## config.mk

```make
export PLATFORM = ihp-sg13g2
export DESIGN_NAME = mc_control
export DESIGN_NICKNAME = d
export VERILOG_FILES = /design/src/rtl/mc_ctrl_pkg.sv /design/src/rtl/mc_control_wait_timer.sv /design/src/rtl/mc_control.sv
export SDC_FILE = /design/constraint.sdc
export NUM_CORES = 1
export LEC_CHECK = 0
export ABC_AREA = 1
export BUFFER_PORTS_ARGS = -buffer_cell sg13g2_buf_2
export CELL_PAD_IN_SITES_DETAIL_PLACEMENT = 1
export CELL_PAD_IN_SITES_GLOBAL_PLACEMENT = 1
export CORE_UTILIZATION = 43
export DETAILED_ROUTE_END_ITERATION = 6
export PLACE_DENSITY = 0.91
export SKIP_LAST_GASP = 1
export SYNTH_ARGS = -nofsm -noshare
export SYNTH_HDL_FRONTEND = slang
export SYNTH_HIERARCHICAL = 1
export SYNTH_SLANG_ARGS = --single-unit
```

## constraint.sdc

```tcl
create_clock -name clk -period 3.24 [get_ports clk]
set_clock_uncertainty 0.1 [all_clocks]
set_input_delay 0.81 -clock clk [delete_from_list [all_inputs] [get_ports clk]]
set_output_delay 0.81 -clock clk [all_outputs]
set_load 0.05 [all_outputs]
```

## src/rtl/mc_ctrl_pkg.sv

```systemverilog
// Shared constants for the multi-cycle MIPS control unit: opcodes, state
// encodings and datapath select encodings.
package mc_ctrl_pkg;

  localparam int OP_R_TYPE = 0;
  localparam int OP_J      = 2;
  localparam int OP_BEQ    = 4;
  localparam int OP_ADDI   = 8;
  localparam int OP_LW     = 35;
  localparam int OP_SW     = 43;

  typedef enum logic [3:0] {
    S_FETCH     = 4'd0,
    S_DECODE    = 4'd1,
    S_MEM_ADDR  = 4'd2,
    S_MEM_READ  = 4'd3,
    S_MEM_WB    = 4'd4,
    S_MEM_WRITE = 4'd5,
    S_EXECUTE   = 4'd6,
    S_R_WB      = 4'd7,
    S_BRANCH    = 4'd8,
    S_JUMP      = 4'd9,
    S_ADDI_EXEC = 4'd10,
    S_ADDI_WB   = 4'd11,
    S_ILLEGAL   = 4'd12,
    S_TIMEOUT   = 4'd13
  } state_t;

  localparam logic [1:0] ALU_ADD   = 2'b00;
  localparam logic [1:0] ALU_SUB   = 2'b01;
  localparam logic [1:0] ALU_FUNCT = 2'b10;

  localparam logic [1:0] PC_ALU    = 2'b00;
  localparam logic [1:0] PC_ALUOUT = 2'b01;
  localparam logic [1:0] PC_JUMP   = 2'b10;

  localparam logic [1:0] SRCB_B      = 2'b00;
  localparam logic [1:0] SRCB_FOUR   = 2'b01;
  localparam logic [1:0] SRCB_IMM    = 2'b10;
  localparam logic [1:0] SRCB_IMM_SH = 2'b11;

endpackage

```

## src/rtl/mc_control_wait_timer.sv

```systemverilog
// Memory-handshake watchdog: counts consecutive stalled cycles and flags the
// cycle in which the LIMIT-th stall would occur. LIMIT=0 disables it.
module mc_wait_timer #(
  parameter int LIMIT = 16
) (
  input  logic clk,
  input  logic waiting,
  input  logic clear,
  output logic expired
);

  localparam int W = (LIMIT > 1) ? $clog2(LIMIT) : 1;

  logic [W-1:0] r_count;

  always_ff @(posedge clk) begin
    if (clear) begin
      r_count <= '0;
    end else if (waiting) begin
      r_count <= r_count + 1'b1;
    end
  end

  generate
    if (LIMIT > 0) begin : g_enabled
      assign expired = waiting && (r_count == W'(LIMIT - 1));
    end else begin : g_disabled
      assign expired = 1'b0;
    end
  endgenerate

endmodule

```

## src/rtl/mc_control.sv

```systemverilog
// Multi-cycle MIPS main control FSM with memory watchdog, illegal-op trap and
// retired-instruction counter. Define MC_CTRL_ADDI_EN to add the addi path.
module mc_control
  import mc_ctrl_pkg::*;
#(
  parameter int OP_W        = 6,
  parameter int MEM_TIMEOUT = 16,
  parameter int CNT_W       = 16
) (
  input  logic             clk,
  input  logic             rst,
  input  logic [OP_W-1:0]  op,
  input  logic             mem_ready,
  output logic             pc_write,
  output logic             pc_write_cond,
  output logic             ir_write,
  output logic             reg_write,
  output logic             mem_read,
  output logic             mem_write,
  output logic             i_or_d,
  output logic             mem_to_reg,
  output logic             reg_dst,
  output logic             alu_src_a,
  output logic [1:0]       alu_src_b,
  output logic [1:0]       alu_op,
  output logic [1:0]       pc_source,
  output logic [3:0]       state,
  output logic             illegal_op,
  output logic             mem_timeout,
  output logic [CNT_W-1:0] instr_count
);

  state_t           r_state;
  state_t           w_next_state;
  logic [CNT_W-1:0] r_count;
  logic             w_waiting;
  logic             w_expired;
  logic             w_retire;
  logic             w_timer_clear;

  assign w_waiting = !mem_ready &&
                     (r_state inside {S_FETCH, S_MEM_READ, S_MEM_WRITE});
  assign w_timer_clear = rst || !w_waiting || (w_next_state != r_state);

  mc_wait_timer #(.LIMIT(MEM_TIMEOUT)) u_wait_timer (
    .clk     (clk),
    .waiting (w_waiting),
    .clear   (w_timer_clear),
    .expired (w_expired)
  );

  always_comb begin
    w_next_state = r_state;
    case (r_state)
      S_FETCH:
        if (mem_ready)      w_next_state = S_DECODE;
        else if (w_expired) w_next_state = S_TIMEOUT;
      S_DECODE: begin
        if (op == OP_W'(OP_R_TYPE))                          w_next_state = S_EXECUTE;
        else if (op == OP_W'(OP_LW) || op == OP_W'(OP_SW))   w_next_state = S_MEM_ADDR;
        else if (op == OP_W'(OP_BEQ))                        w_next_state = S_BRANCH;
        else if (op == OP_W'(OP_J))                          w_next_state = S_JUMP;
`ifdef MC_CTRL_ADDI_EN
        else if (op == OP_W'(OP_ADDI))                       w_next_state = S_ADDI_EXEC;
`endif
        else                                                 w_next_state = S_ILLEGAL;
      end
      S_MEM_ADDR:
        w_next_state = (op == OP_W'(OP_SW)) ? S_MEM_WRITE : S_MEM_READ;
      S_MEM_READ:
        if (mem_ready)      w_next_state = S_MEM_WB;
        else if (w_expired) w_next_state = S_TIMEOUT;
      S_MEM_WRITE:
        if (mem_ready)      w_next_state = S_FETCH;
        else if (w_expired) w_next_state = S_TIMEOUT;
      S_EXECUTE:   w_next_state = S_R_WB;
`ifdef MC_CTRL_ADDI_EN
      S_ADDI_EXEC: w_next_state = S_ADDI_WB;
`endif
      S_MEM_WB, S_R_WB, S_BRANCH, S_JUMP, S_ADDI_WB:
        w_next_state = S_FETCH;
      S_ILLEGAL, S_TIMEOUT:
        w_next_state = r_state;
      default:
        w_next_state = S_FETCH;
    endcase
  end

  // MEM_WRITE only retires when it actually returns to FETCH, not on timeout.
  assign w_retire = (w_next_state == S_FETCH) &&
                    (r_state inside {S_MEM_WB, S_MEM_WRITE, S_R_WB, S_BRANCH, S_JUMP, S_ADDI_WB});

  always_ff @(posedge clk) begin
    if (rst) begin
      r_state <= S_FETCH;
      r_count <= '0;
    end else begin
      r_state <= w_next_state;
      if (w_retire) r_count <= r_count + 1'b1;
    end
  end

  assign state       = r_state;
  assign instr_count = r_count;

  // Moore decode; forced quiet during reset so an aborted instruction writes nothing.
  always_comb begin
    pc_write      = 1'b0;
    pc_write_cond = 1'b0;
    ir_write      = 1'b0;
    reg_write     = 1'b0;
    mem_read      = 1'b0;
    mem_write     = 1'b0;
    i_or_d        = 1'b0;
    mem_to_reg    = 1'b0;
    reg_dst       = 1'b0;
    alu_src_a     = 1'b0;
    alu_src_b     = SRCB_B;
    alu_op        = ALU_ADD;
    pc_source     = PC_ALU;
    illegal_op    = 1'b0;
    mem_timeout   = 1'b0;
    if (!rst) begin
      case (r_state)
        S_FETCH: begin
          mem_read  = 1'b1;
          alu_src_b = SRCB_FOUR;
          ir_write  = mem_ready;
          pc_write  = mem_ready;
        end
        S_DECODE:    alu_src_b = SRCB_IMM_SH;
        S_MEM_ADDR: begin
          alu_src_a = 1'b1;
          alu_src_b = SRCB_IMM;
        end
        S_MEM_READ: begin
          mem_read = 1'b1;
          i_or_d   = 1'b1;
        end
        S_MEM_WB: begin
          reg_write  = 1'b1;
          mem_to_reg = 1'b1;
        end
        S_MEM_WRITE: begin
          mem_write = 1'b1;
          i_or_d    = 1'b1;
        end
        S_EXECUTE: begin
          alu_src_a = 1'b1;
          alu_op    = ALU_FUNCT;
        end
        S_R_WB: begin
          reg_write = 1'b1;
          reg_dst   = 1'b1;
        end
        S_BRANCH: begin
          alu_src_a     = 1'b1;
          alu_op        = ALU_SUB;
          pc_write_cond = 1'b1;
          pc_source     = PC_ALUOUT;
        end
        S_JUMP: begin
          pc_write  = 1'b1;
          pc_source = PC_JUMP;
        end
`ifdef MC_CTRL_ADDI_EN
        S_ADDI_EXEC: begin
          alu_src_a = 1'b1;
          alu_src_b = SRCB_IMM;
        end
        S_ADDI_WB:   reg_write = 1'b1;
`endif
        S_ILLEGAL:   illegal_op  = 1'b1;
        S_TIMEOUT:   mem_timeout = 1'b1;
        default: ;
      endcase
    end
  end

endmodule

```

* Yosys cells after proc, flatten, opt, wreduce, memory -nomap -nowiden
Cells that the tools add are included.
** Storage, ports and cells
- Output and inout bits :: 38
- Logic and storage cells :: 81
- Register bits after elaboration :: 24
** Operators by class
- Muxes and demuxes :: 40
- Eq/ne operators :: 18
- Add/sub/neg operators :: 2
- Reduce and logical (&&, ||, !) cells :: 18
** Operators by type and width (number)
- case mux 4 bit (7 select lines) :: 1
- equality test 4 bit, second input constant :: 6
- two-way mux 4 bit :: 6
- two-way mux 1 bit :: 23
- adder 16 x 1 -> 16 bit, second input constant :: 1
- equality test 4 x 3 -> 1 bit, second input constant :: 4
- equality test 6 bit, second input constant :: 2
- two-way mux 3 bit :: 3
- equality test 4 x 2 -> 1 bit, second input constant :: 2
- zero test 4 bit :: 2
- case mux 2 bit (2 select lines) :: 2
- OR reduction 2 bit :: 4
- equality test 6 x 2 -> 1 bit, second input constant :: 1
- equality test 6 x 3 -> 1 bit, second input constant :: 1
- zero test 6 bit :: 1
- two-way mux 2 bit :: 3
- case mux 2 bit (3 select lines) :: 1
- nonzero test 6 bit :: 1
- adder 4 x 1 -> 4 bit, second input constant :: 1
- equality test 4 x 1 -> 1 bit, second input constant :: 1
- inequality test 4 bit :: 1
- logical AND 1 bit :: 3
- logical OR 1 bit :: 3
- nonzero test 3 bit :: 1
- 3 further kinds :: 4

* Longest topological paths before layout
Gate-level depths: netlist of run 1.
- Depth in word-level cells :: 9
- Gate-level depth with buffers :: 22
- Depth with buffers taken out :: 22

* Hierarchy
The synthesis of run 1 kept the hierarchy.
** Modules (own cells, without submodules)
- mc_control :: times used 1, cells each 192, area each 2431.3 sq um
- mc_wait_timer :: times used 1, cells each 21, area each 348.4 sq um

* Least setup slack after synthesis of run 1
No wires, ideal clock.
- Kind :: in2out
- Start :: input port rst
- End :: output port alu_src_a
- Required time :: 2330 ps
- Path slack :: 308 ps
- Cell stages on the path :: 5
- Arrival :: 2022 ps
- Path through :: buf_1 -> inv_1 -> nand2_1 -> nor3_1 -> a21o_1
** Between the ends
- Word-level cells in the longest chain between the ends :: 1
** RTL lines
- start: declaration :: line mc_control.sv:11 : input logic rst,
- two-way mux 1 bit :: line mc_control.sv:123 : if (!rst) begin
- end: declaration :: line mc_control.sv:23 : output logic alu_src_a,
No other way between the ends.

* Worst setup path after layout of run 1
- Start :: register r_state[2], in the netlist state[2]
- End :: register r_count[8], in the netlist instr_count[8]
** Between the ends
- Word-level cells in the longest chain between the ends :: 9
** RTL lines
- start: declaration :: line mc_control.sv:33 : state_t r_state;
- start signal: assignment :: line mc_control.sv:98 : r_state <= w_next_state;
- equality test 4 x 2 -> 1 bit, or another cell as far along :: line mc_control.sv:42 : (r_state inside {S_FETCH, S_MEM_READ, S_MEM_WRITE});
- nonzero test 3 bit * :: line mc_control.sv:42
- logical AND 1 bit * :: line mc_control.sv:41 : assign w_waiting = !mem_ready &&
- via w_waiting :: line mc_control.sv:36 : logic w_waiting;
- logical AND 1 bit * :: line mc_control_wait_timer.sv:26 : assign expired = waiting && (r_count == W'(LIMIT - 1));
- via w_expired :: line mc_control.sv:37 : logic w_expired;
- two-way mux 4 bit * :: line mc_control.sv:57, mc_control.sv:72, mc_control.sv:75
- two-way mux 4 bit, on equally long branches :: line mc_control.sv:74, mc_control.sv:56, mc_control.sv:71
- case mux 4 bit (7 select lines) * :: line mc_control.sv:54 : case (r_state)
- zero test 4 bit * :: line mc_control.sv:90 : assign w_retire = (w_next_state == S_FETCH) &&
- logical AND 1 bit * :: line mc_control.sv:90
- end signal: assignment :: line mc_control.sv:99 : if (w_retire) r_count <= r_count + 1'b1;
- end: declaration :: line mc_control.sv:35 : logic [CNT_W-1:0] r_count;
Mark *: on every way through the listed nets, which the timed path passes. The rest lies on a longest branch.
A chain may end at the register's enable or synchronous reset.

==> run metrics, run 1 <==
global-route wire length before repair=9850 µm; Metal3 Routed Length=2690 µm; remaining antenna violation count=0; clock share of power=0.173; grt total ovfl=0; fmax=384 MHz; diode count=0; PD cells=204 nW/µm²; top cell type's share of synthesized area=0.423; worst rel slew slack=0.865; Switching Share=0.261; Tapcells=0; Avg Synthesized Cell Area=13.1 µm²; die area=13,300 µm²; number of setup buffers added after CTS=0; First-pass DRT Iterations=4; CTS H-tree lvls=2; fin. max-slew vios=0; Internal Power=0.516 mW; CP required=about 3.2 ns; number of global-route vias before repair=1,635; Die Wd=115 µm; Switch Pwr=0.182 mW; synth warn=4; startpoint types=flip-flop; Setup TNS Final=0 ns; Core Area=6020 µm²; area grow syn2layout=23.1%; largest fanout on the critical path=6; clk buf depth=2; Comb pwr share=0.222; starting density of the core=0.461; gpl congestion=0.525; share of layout cells above drive strength 1=0.277; Metal4 wire len=a little under 70 µm; largest net degree at the start of global routing=9; I/O pin count=47; CTS tree=done; DR vias/cell=5.18; CTS sink cnt=24; Tcrit/Tclk final=0.804; sequential area share after synthesis=0.423; WL/cell=20.9 µm; ys flop type=dfrbpq_1; top post-synthesis cells by area=dfrbpq_1, nor2_1, nor3_1, nand2_1, inv_1; final critical-path required period=2.60 ns; layout filler cell count=470; drt total wl=5970 µm; Synth top cells by count=nor2_1, dfrbpq_1, inv_1; Fin. Hold Viols=0; Leak Pwr=144 nW; Maximum Capacitance Violations=0; synthesized area=2780 µm²; Post-layout nets=296; Slew @ Worst Pin=0.338 ns; CP Capture Type=flip-flop; GRT Total Usage=0.0634; post-CTS sizing=0; max-fanout violation count=0; peak supply drop=slightly above 2000 µV; initial antenna violation count=0; CTS Buf Count=5; most common cell in the netlist=nor2_1; vias=1,477; Multi-input gate area=1400 µm²; I/O Buffers=46; detailed-routing wirelength on Metal2=between 3000 and 4000 µm; CTS root buffer=buf_4; clock transition at the registers of the reported paths=0.05 ns; sequential power share=0.605; Rows=20; dpl cells=280; number of synthesized register bits=24; DRC Markers=0; RSZ-0062 raised after global routing=false; final non-filler cell total=285; CP arrival=2.56 ns; Worst Hold Class=flip-flop to flip-flop; hpwl dp=~5000 µm; post-synth top area cell=dfrbpq_1; Final setup viols=0; Yosys cell types=27; CTS Hold Bufs=0; status=finished, final reports clean; DR iter-0 viols=61; worst-skew pair later-pin latency=0.19 ns; Register Area=approximately 1200 µm²; die height=115 µm; Post-Synthesis Cells=213; critical path class=flip-flop to flip-flop
-- layout make-up --
cell class | instances | share of cell area
Multi-Input combinational cell | 156 | 0.409
Sequential cell | 24 | 0.344
Tie cell | 24 | 0.0509
Clock buffer | 5 | 0.0212
Inverter | 26 | 0.0445
Timing Repair Buffer | 50 | 0.130
-- routing by layer --
layer	vias up	track usage	part of all wire
Metal4	0	0	0.011
Metal2	643	0.158	0.54
Metal3	12	0.102	0.45
Metal5	-	0	0
Metal1	822	-	-
-- flip-flops by register name (all words and copies together) (netlist names) --
signal / count
state: 4
u_wait_timer/r_count: 4
instr_count: 16
-- stage by stage --
step                utilization  setup slack, ns  power [mW]  instance area (µm²)  hold slack [ns]
detailed placement        0.556            0.594       0.582                 3350            0.205
global placement          0.556            0.649       0.581                 3350            0.186
CTS                       0.568            0.621       0.702                 3420            0.218
floorplan                     -            0.308       0.540                 2940            0.184
finish                    0.568            0.636       0.698                 3420            0.215
global route              0.568            0.241       0.729                 3420            0.239
-- worst max-delay path, stage by stage (launching register included) --
cell	delay [ns]
dfrbpq_1	0.24
buf_1	0.18
nor2_2	0.11
inv_2	0.08
nor2_1	0.06
nor2_1	0.12
a21oi_1	0.15
nand2_2	0.06
nor2b_2	0.06
nand3_1	0.06
inv_1	0.10
nor2_2	0.08
nor2_1	0.06
nand2_2	0.05
nand2_2	0.05
nor2b_2	0.06
nand4_1	0.29
inv_1	0.17
nand2_2	0.10
nor3_1	0.15
nor2_1	0.07
nor3_1	0.08
-- cell families after synthesis --
family / count (synthesis) / share of synthesized area
other: 2 / 0.00522
and+or+nand+nor: 138 / 0.442
DFF: 24 / 0.423
buffers and inverters: 31 / 0.0679
AOI/OAI and AO/OA: 18 / 0.0620
-- layout by cell type, fill, tap and decap left out, types with 4 or more instances in the layout --
master and n:
nand2b_1 5, buf_2 46, nor2_2 7, o21ai_1 6, buf_4 5, nor2b_2 4, buf_1 4, and2_1 4
nand2_1 20, nand2_2 10, nand3_1 9, tiehi 24, dfrbpq_1 24, inv_1 22, nor2b_1 6, nor2_1 40
nor3_1 21, a21oi_1 10
-- power by group through the flow --
stage	clock (mW)	combinational, mW	sequential, mW
after detailed placement	0	0.154	0.428
after CTS	0.125	0.155	0.422
final	0.121	0.155	0.422
after global placement	0	0.154	0.427
after global routing	0.135	0.171	0.423
after floorplan	0	0.0975	0.443
-- final timing paths --
check | slack [ns] | start | depth (start not counted) | to
max | 0.64 | state[2]$_SDFF_PP0_ | 21 | instr_count[8]$_SDFFE_PP0P_
min | 0.21 | instr_count[14]$_SDFFE_PP0P_ | 2 | instr_count[14]$_SDFFE_PP0P_
max reg2reg | 0.64 | state[2]$_SDFF_PP0_ | 21 | instr_count[8]$_SDFFE_PP0P_
min reg2reg | 0.21 | instr_count[14]$_SDFFE_PP0P_ | 2 | instr_count[14]$_SDFFE_PP0P_
(Power assumes the default switching activity.)
==> inputs of run 2 (changes only) <==
Settings changed: CORE_UTILIZATION 43 to 40, PLACE_DENSITY 0.91 to 0.85.
Clock period 3.24 ns to 2.5 ns, I/O delays scaled along.
==> run 2 against run 1 <==
Count of clock-buffer cells in the layout unchanged. Worst setup slack worse by 0.35 ns. Final cell count up 0.70%. Highest routed layer unchanged. Sequential power up 30%. Utilization down 4.2 points. Global-route usage down 0.12 points.
==> run metrics, run 2 (same netlist as run 1, synthesis figures left out) <==
CTS sink cnt=24 (unchanged); clk buf depth=2 (unchanged); Post-layout nets=298 (+0.68%); CTS Buf Count=5 (unchanged); detailed-routing wirelength on Metal2=3430 µm (+6.9%); CP arrival=2.16 ns (-0.40 ns); area grow syn2layout=24.7%; Multi-input gate area=1420 µm² (+1.7%); Worst R2R Path Depth=22 (+4.8%); Maximum Capacitance Violations=0 (unchanged); vias=1,499 (+1.5%); First-pass DRT Iterations=4 (unchanged); DRC Markers=0 (unchanged); max-fanout violation count=0 (unchanged); startpoint types=flip-flop; DR vias/cell=5.22 (+0.78%); Tapcells=0 (unchanged); global-route wire length before repair=10,000 µm (+1.7%); starting density of the core=0.422 (-0.0398); CTS root buffer=buf_4; critical path class=flip-flop to flip-flop; Metal4 wire len=9 µm (-87%); GRT Total Usage=0.0622 (-0.00119); initial antenna violation count=0 (unchanged); gpl congestion=0.471 (-10%); Leak Pwr=176 nW (+22%); remaining antenna violation count=0 (unchanged); CP required=2.45 ns (-0.75 ns); number of global-route vias before repair=1,684 (+3.0%); Setup TNS Final=0 ns (unchanged); I/O Buffers=46 (unchanged); peak supply drop=2380 µV (+15%); largest fanout on the critical path=6 (unchanged); status=finished, final reports clean; die height=118 µm (+2.6%); DP Area=3370 µm² (+0.54%); fin. max-slew vios=0 (unchanged); hpwl dp=5220 µm (+3.6%); share of layout cells above drive strength 1=0.289 (+0.0120); Fin. Hold Viols=0 (unchanged); Slew @ Worst Pin=0.206 ns (-0.132 ns); Register Area=1180 µm² (unchanged); CTS Hold Bufs=0 (unchanged); drt total wl=6190 µm (+3.6%); max reg flops=16 (unchanged); CP Capture Type=flip-flop; hold path depth=2 (unchanged); grt total ovfl=0 (unchanged); PD cells=264 nW/µm² (+29%); Rows=21 (+5.0%); largest net degree at the start of global routing=9 (unchanged); CTS H-tree lvls=2 (unchanged); Core Area=6590 µm² (+9.4%); total power=0.914 mW (+31%); Worst Hold Class=flip-flop to flip-flop; most frequent cells in the layout=buf_2, nor2_1, dfrbpq_1, tiehi, inv_1; clock transition at the registers of the reported paths=0.05 ns (about the same); die area=14,000 µm² (+5.2%); final instance area=3470 µm² (+1.3%); Metal3 Routed Length=2740 µm (+2.0%); most common cell after layout, fill and taps aside=buf_2; worst-skew pair later-pin latency=0.19 ns (about the same); fmax=452 MHz (+18%); diode count=0 (unchanged); layout filler cell count=509 (+8.3%); Final setup viols=0 (unchanged); Die Wd=118 µm (+2.6%); I/O pin count=47 (unchanged); Tcrit/Tclk final=0.885 (+0.0808); CTS tree=done; DR iter-0 viols=70 (+15%); final critical-path required period=2.21 ns (-0.393 ns); worst rel slew slack=0.918 (+0.0527); WL/cell=21.6 µm (+2.9%)
[run 2: area by class of cell]
class                      count  area share
clock buffer                   5      0.0209
inverter                      26      0.0440
multi-input combinational    156       0.411
sequential                    24       0.339
tie                           24      0.0502
timing repair buffer          52       0.135
[run 2: final timing paths]
path | from | to | slack [ns]
worst max-delay path | state[2]$_SDFF_PP0_ | instr_count[1]$_SDFFE_PP0P_ | 0.29
worst min-delay path | instr_count[7]$_SDFFE_PP0P_ | instr_count[7]$_SDFFE_PP0P_ | 0.20
worst max register to register | state[2]$_SDFF_PP0_ | instr_count[1]$_SDFFE_PP0P_ | 0.29
worst min register to register | instr_count[7]$_SDFFE_PP0P_ | instr_count[7]$_SDFFE_PP0P_ | 0.20
[run 2: critical path, stage by stage (launching register included)]
cell and delay [ns]:
dfrbpq_1 0.24, nor2_2 0.14, inv_2 0.09, nor2_1 0.09, nor2_1 0.09, a21oi_2 0.11
nand2_2 0.07, nor2b_2 0.10, nand3_1 0.11, inv_1 0.11, nor2_2 0.06, nor2_1 0.10
nand2_2 0.08, nand2_2 0.04, nor2b_2 0.04, nand4_1 0.04, buf_4 0.11, inv_1 0.06
nand2_1 0.04, inv_1 0.05, nand2_1 0.04, inv_1 0.04, nor3_1 0.10
[run 2: power by group]
group | internal, mW | switching (mW) | total, mW
registers | 0.536 | 0.0130 | 0.549
logic | 0.0642 | 0.147 | 0.211
clock network | 0.0738 | 0.0807 | 0.155
total | 0.674 | 0.240 | 0.914
[run 2: what timing repair did]
action	in CTS	in global routing
setup endpoints to repair	0	14
setup buffers	0	2
resized for setup	0	1
[run 2: per-layer routing]
layer	part of all wire	up-vias	GRT usage
Metal3	0.44	4	0.0988
Metal5	0	-	0
Metal1	-	828	-
Metal2	0.55	667	0.157
Metal4	0.0015	0	0
[run 2: per-stage QoR]
stage	setup WS, ns	std cells	hold WS (ns)	utilization
after floorplan	0.213	235	0.184	-
after global placement	0.209	280	0.191	0.511
after detailed placement	0.109	280	0.194	0.511
after CTS	0.104	285	0.207	0.522
after global routing	-0.0161	287	0.231	0.526
final	0.288	287	0.203	0.526
==> inputs of run 3 (changes only) <==
Settings changed: RECOVER_POWER from default to 25.
==> run 3 against run 2 <==
Non-clock buffer count unchanged. Critical endpoint is now instr_count[15]$_SDFFE_PP0P_. Critical path depth fell by 1. Critical path type unchanged. Clock power about the same. Register-to-register slack barely moved. Utilization decreased by 0.41 points. Largest power group unchanged. Final cell count did not move.
==> run metrics, run 3 (same netlist as run 1, synthesis figures left out) <==
fin. max-slew vios=0 (unchanged); clk buf depth=2 (unchanged); CTS Hold Bufs=0 (unchanged); gpl congestion=0.471 (unchanged); initial antenna violation count=0 (unchanged); largest fanout on the critical path=6 (unchanged); CP arrival=2.19 ns (+0.03 ns); PD cells=266 nW/µm² (+0.71%); die area=14,000 µm² (unchanged); final non-filler cell total=287 (unchanged); CTS sink cnt=24 (unchanged); final worst setup slack=0.289 ns (+0.000297 ns); WL/cell=21.4 µm (-0.58%); global-route wire length before repair=10,000 µm (unchanged); CP Capture Type=flip-flop; worst-skew pair later-pin latency=0.19 ns (about the same); Rows=21 (unchanged); most common cell after layout, fill and taps aside=nor2_1; startpoint types=flip-flop; worst hold slack=0.203 ns (+0.000294 ns); dpl cells=280 (unchanged); CP most frequent cell=nand2_2; Switch Pwr=0.240 mW (about the same); Tapcells=0 (unchanged); max reg flops=16 (unchanged); status=finished, final reports clean; diode count=0 (unchanged); max-fanout violation count=0 (unchanged); most frequent cells in the layout=nor2_1, buf_2, dfrbpq_1, tiehi, inv_1; Comb pwr share=0.230 (about the same); CTS Buf Count=5 (unchanged); fmax=452 MHz (about the same); share of layout cells above drive strength 1=0.237 (-0.0523); Core Area=6590 µm² (unchanged); worst rel slew slack=0.906 (-0.0118); GRT Total Usage=0.0622 (unchanged); clock share of power=0.170 (about the same); I/O pin count=47 (unchanged); Internal Power=0.673 mW (-0.13%); vias=1,499 (unchanged); DR iter-0 viols=51 (-27%); Worst Path Buf+Inv=3 (-3); DP Area=3370 µm² (unchanged); CTS H-tree lvls=2 (unchanged); final critical-path required period=2.21 ns (-0.000297 ns); drt total wl=6150 µm (-0.58%); starting density of the core=0.422 (unchanged); final instance area=3440 µm² (-0.79%); Tcrit/Tclk final=0.885 (about the same); CP Cell Sequence=inv_2 > nand2_2 > nor2_2 > nor2_1 > a21oi_2 > nand2_2 > nor2b_2 > nand3_1 > inv_1 > nor2_2 > nor2_1 > nand2_2 > nand2_2 > nor2b_2 > nand4_1 > buf_4 > nor3_2 > nand2_2 > nor2b_2 > nand3_1 > nor2b_1; sequential power share=0.601 (about the same); CP required=2.48 ns (+0.03 ns); CTS tree=done; largest net degree at the start of global routing=9 (unchanged); Switching Share=0.263 (+0.000368); total power=0.914 mW (about the same); CTS root buffer=buf_4; I/O Buffers=46 (unchanged); Setup TNS Final=0 ns (unchanged); clock transition at the registers of the reported paths=0.05 ns (about the same); peak supply drop=2380 µV (about the same); final core occ=0.522 (-0.00413); area grow syn2layout=23.8%; Maximum Capacitance Violations=0 (unchanged); DR vias/cell=5.22 (unchanged); Leak Pwr=177 nW (+0.59%); number of global-route vias before repair=1,684 (unchanged); Post-layout nets=298 (unchanged); Worst Hold Class=flip-flop to flip-flop; First-pass DRT Iterations=4 (unchanged); grt total ovfl=0 (unchanged); Slew @ Worst Pin=0.236 ns (+0.0296 ns); remaining antenna violation count=0 (unchanged); DRC Markers=0 (unchanged); Fin. Hold Viols=0 (unchanged); critical path class=flip-flop to flip-flop; Worst path top cell family by delay=simple AND/OR/NAND/NOR gates; pre-CTS WS=0.109 ns (unchanged); Die Wd=118 µm (unchanged); die height=118 µm (unchanged); Final setup viols=0 (unchanged); hpwl dp=5220 µm (unchanged); Crit path largest cell delay=0.26 ns (+0.02 ns); slowest CP cell=dfrbpq_1
[run 3: worst register-to-register path: stages (launching register included)]
cell	delay, ns
dfrbpq_1	0.26
inv_2	0.12
nand2_2	0.08
nor2_2	0.05
nor2_1	0.14
a21oi_2	0.12
nand2_2	0.05
nor2b_2	0.05
nand3_1	0.06
inv_1	0.08
nor2_2	0.08
nor2_1	0.06
nand2_2	0.05
nand2_2	0.05
nor2b_2	0.06
nand4_1	0.10
buf_4	0.11
nor3_2	0.13
nand2_2	0.08
nor2b_2	0.10
nand3_1	0.08
nor2b_1	0.08
[run 3: per-layer routing]
layer	GRT usage	routed length, µm	vias up
Metal1	-	-	828
Metal2	0.157	3390	669
Metal3	0.0988	2760	2
Metal4	0	6	0
Metal5	0	0	-
[run 3: power groups by stage]
stage / registers, mW / logic, mW / clock network [mW]
6_report: 0.549 / 0.210 / 0.155
5_1_grt: 0.550 / 0.231 / 0.172
4_1_cts: 0.549 / 0.205 / 0.159
3_5_place_dp: 0.556 / 0.203 / 0
3_3_place_gp: 0.555 / 0.202 / 0
2_1_floorplan: 0.574 / 0.128 / 0
[run 3: area by class of cell]
type / count / area (µm²)
clock buffers: 5 / 72.6
fillers: 508 / 3150
inverters: 26 / 152
multi-input cells: 156 / 1420
flip-flops and latches: 24 / 1180
tie cells: 24 / 174
repair buffers: 52 / 441
[run 3: path summary, 6_finish.rpt]
check	to	start	slack [ns]	depth (start not counted)
setup / recovery	instr_count[15]$_SDFFE_PP0P_	state[3]$_SDFF_PP0_	0.29	21
hold reg to reg	instr_count[7]$_SDFFE_PP0P_	instr_count[7]$_SDFFE_PP0P_	0.20	2
setup reg to reg	instr_count[15]$_SDFFE_PP0P_	state[3]$_SDFF_PP0_	0.29	21
hold / removal	instr_count[7]$_SDFFE_PP0P_	instr_count[7]$_SDFFE_PP0P_	0.20	2
[run 3: what timing repair did]
item | CTS | global route
endpoints found under the setup margin | 0 | 14
setup buffers | 0 | 2
resized for setup | 0 | 1
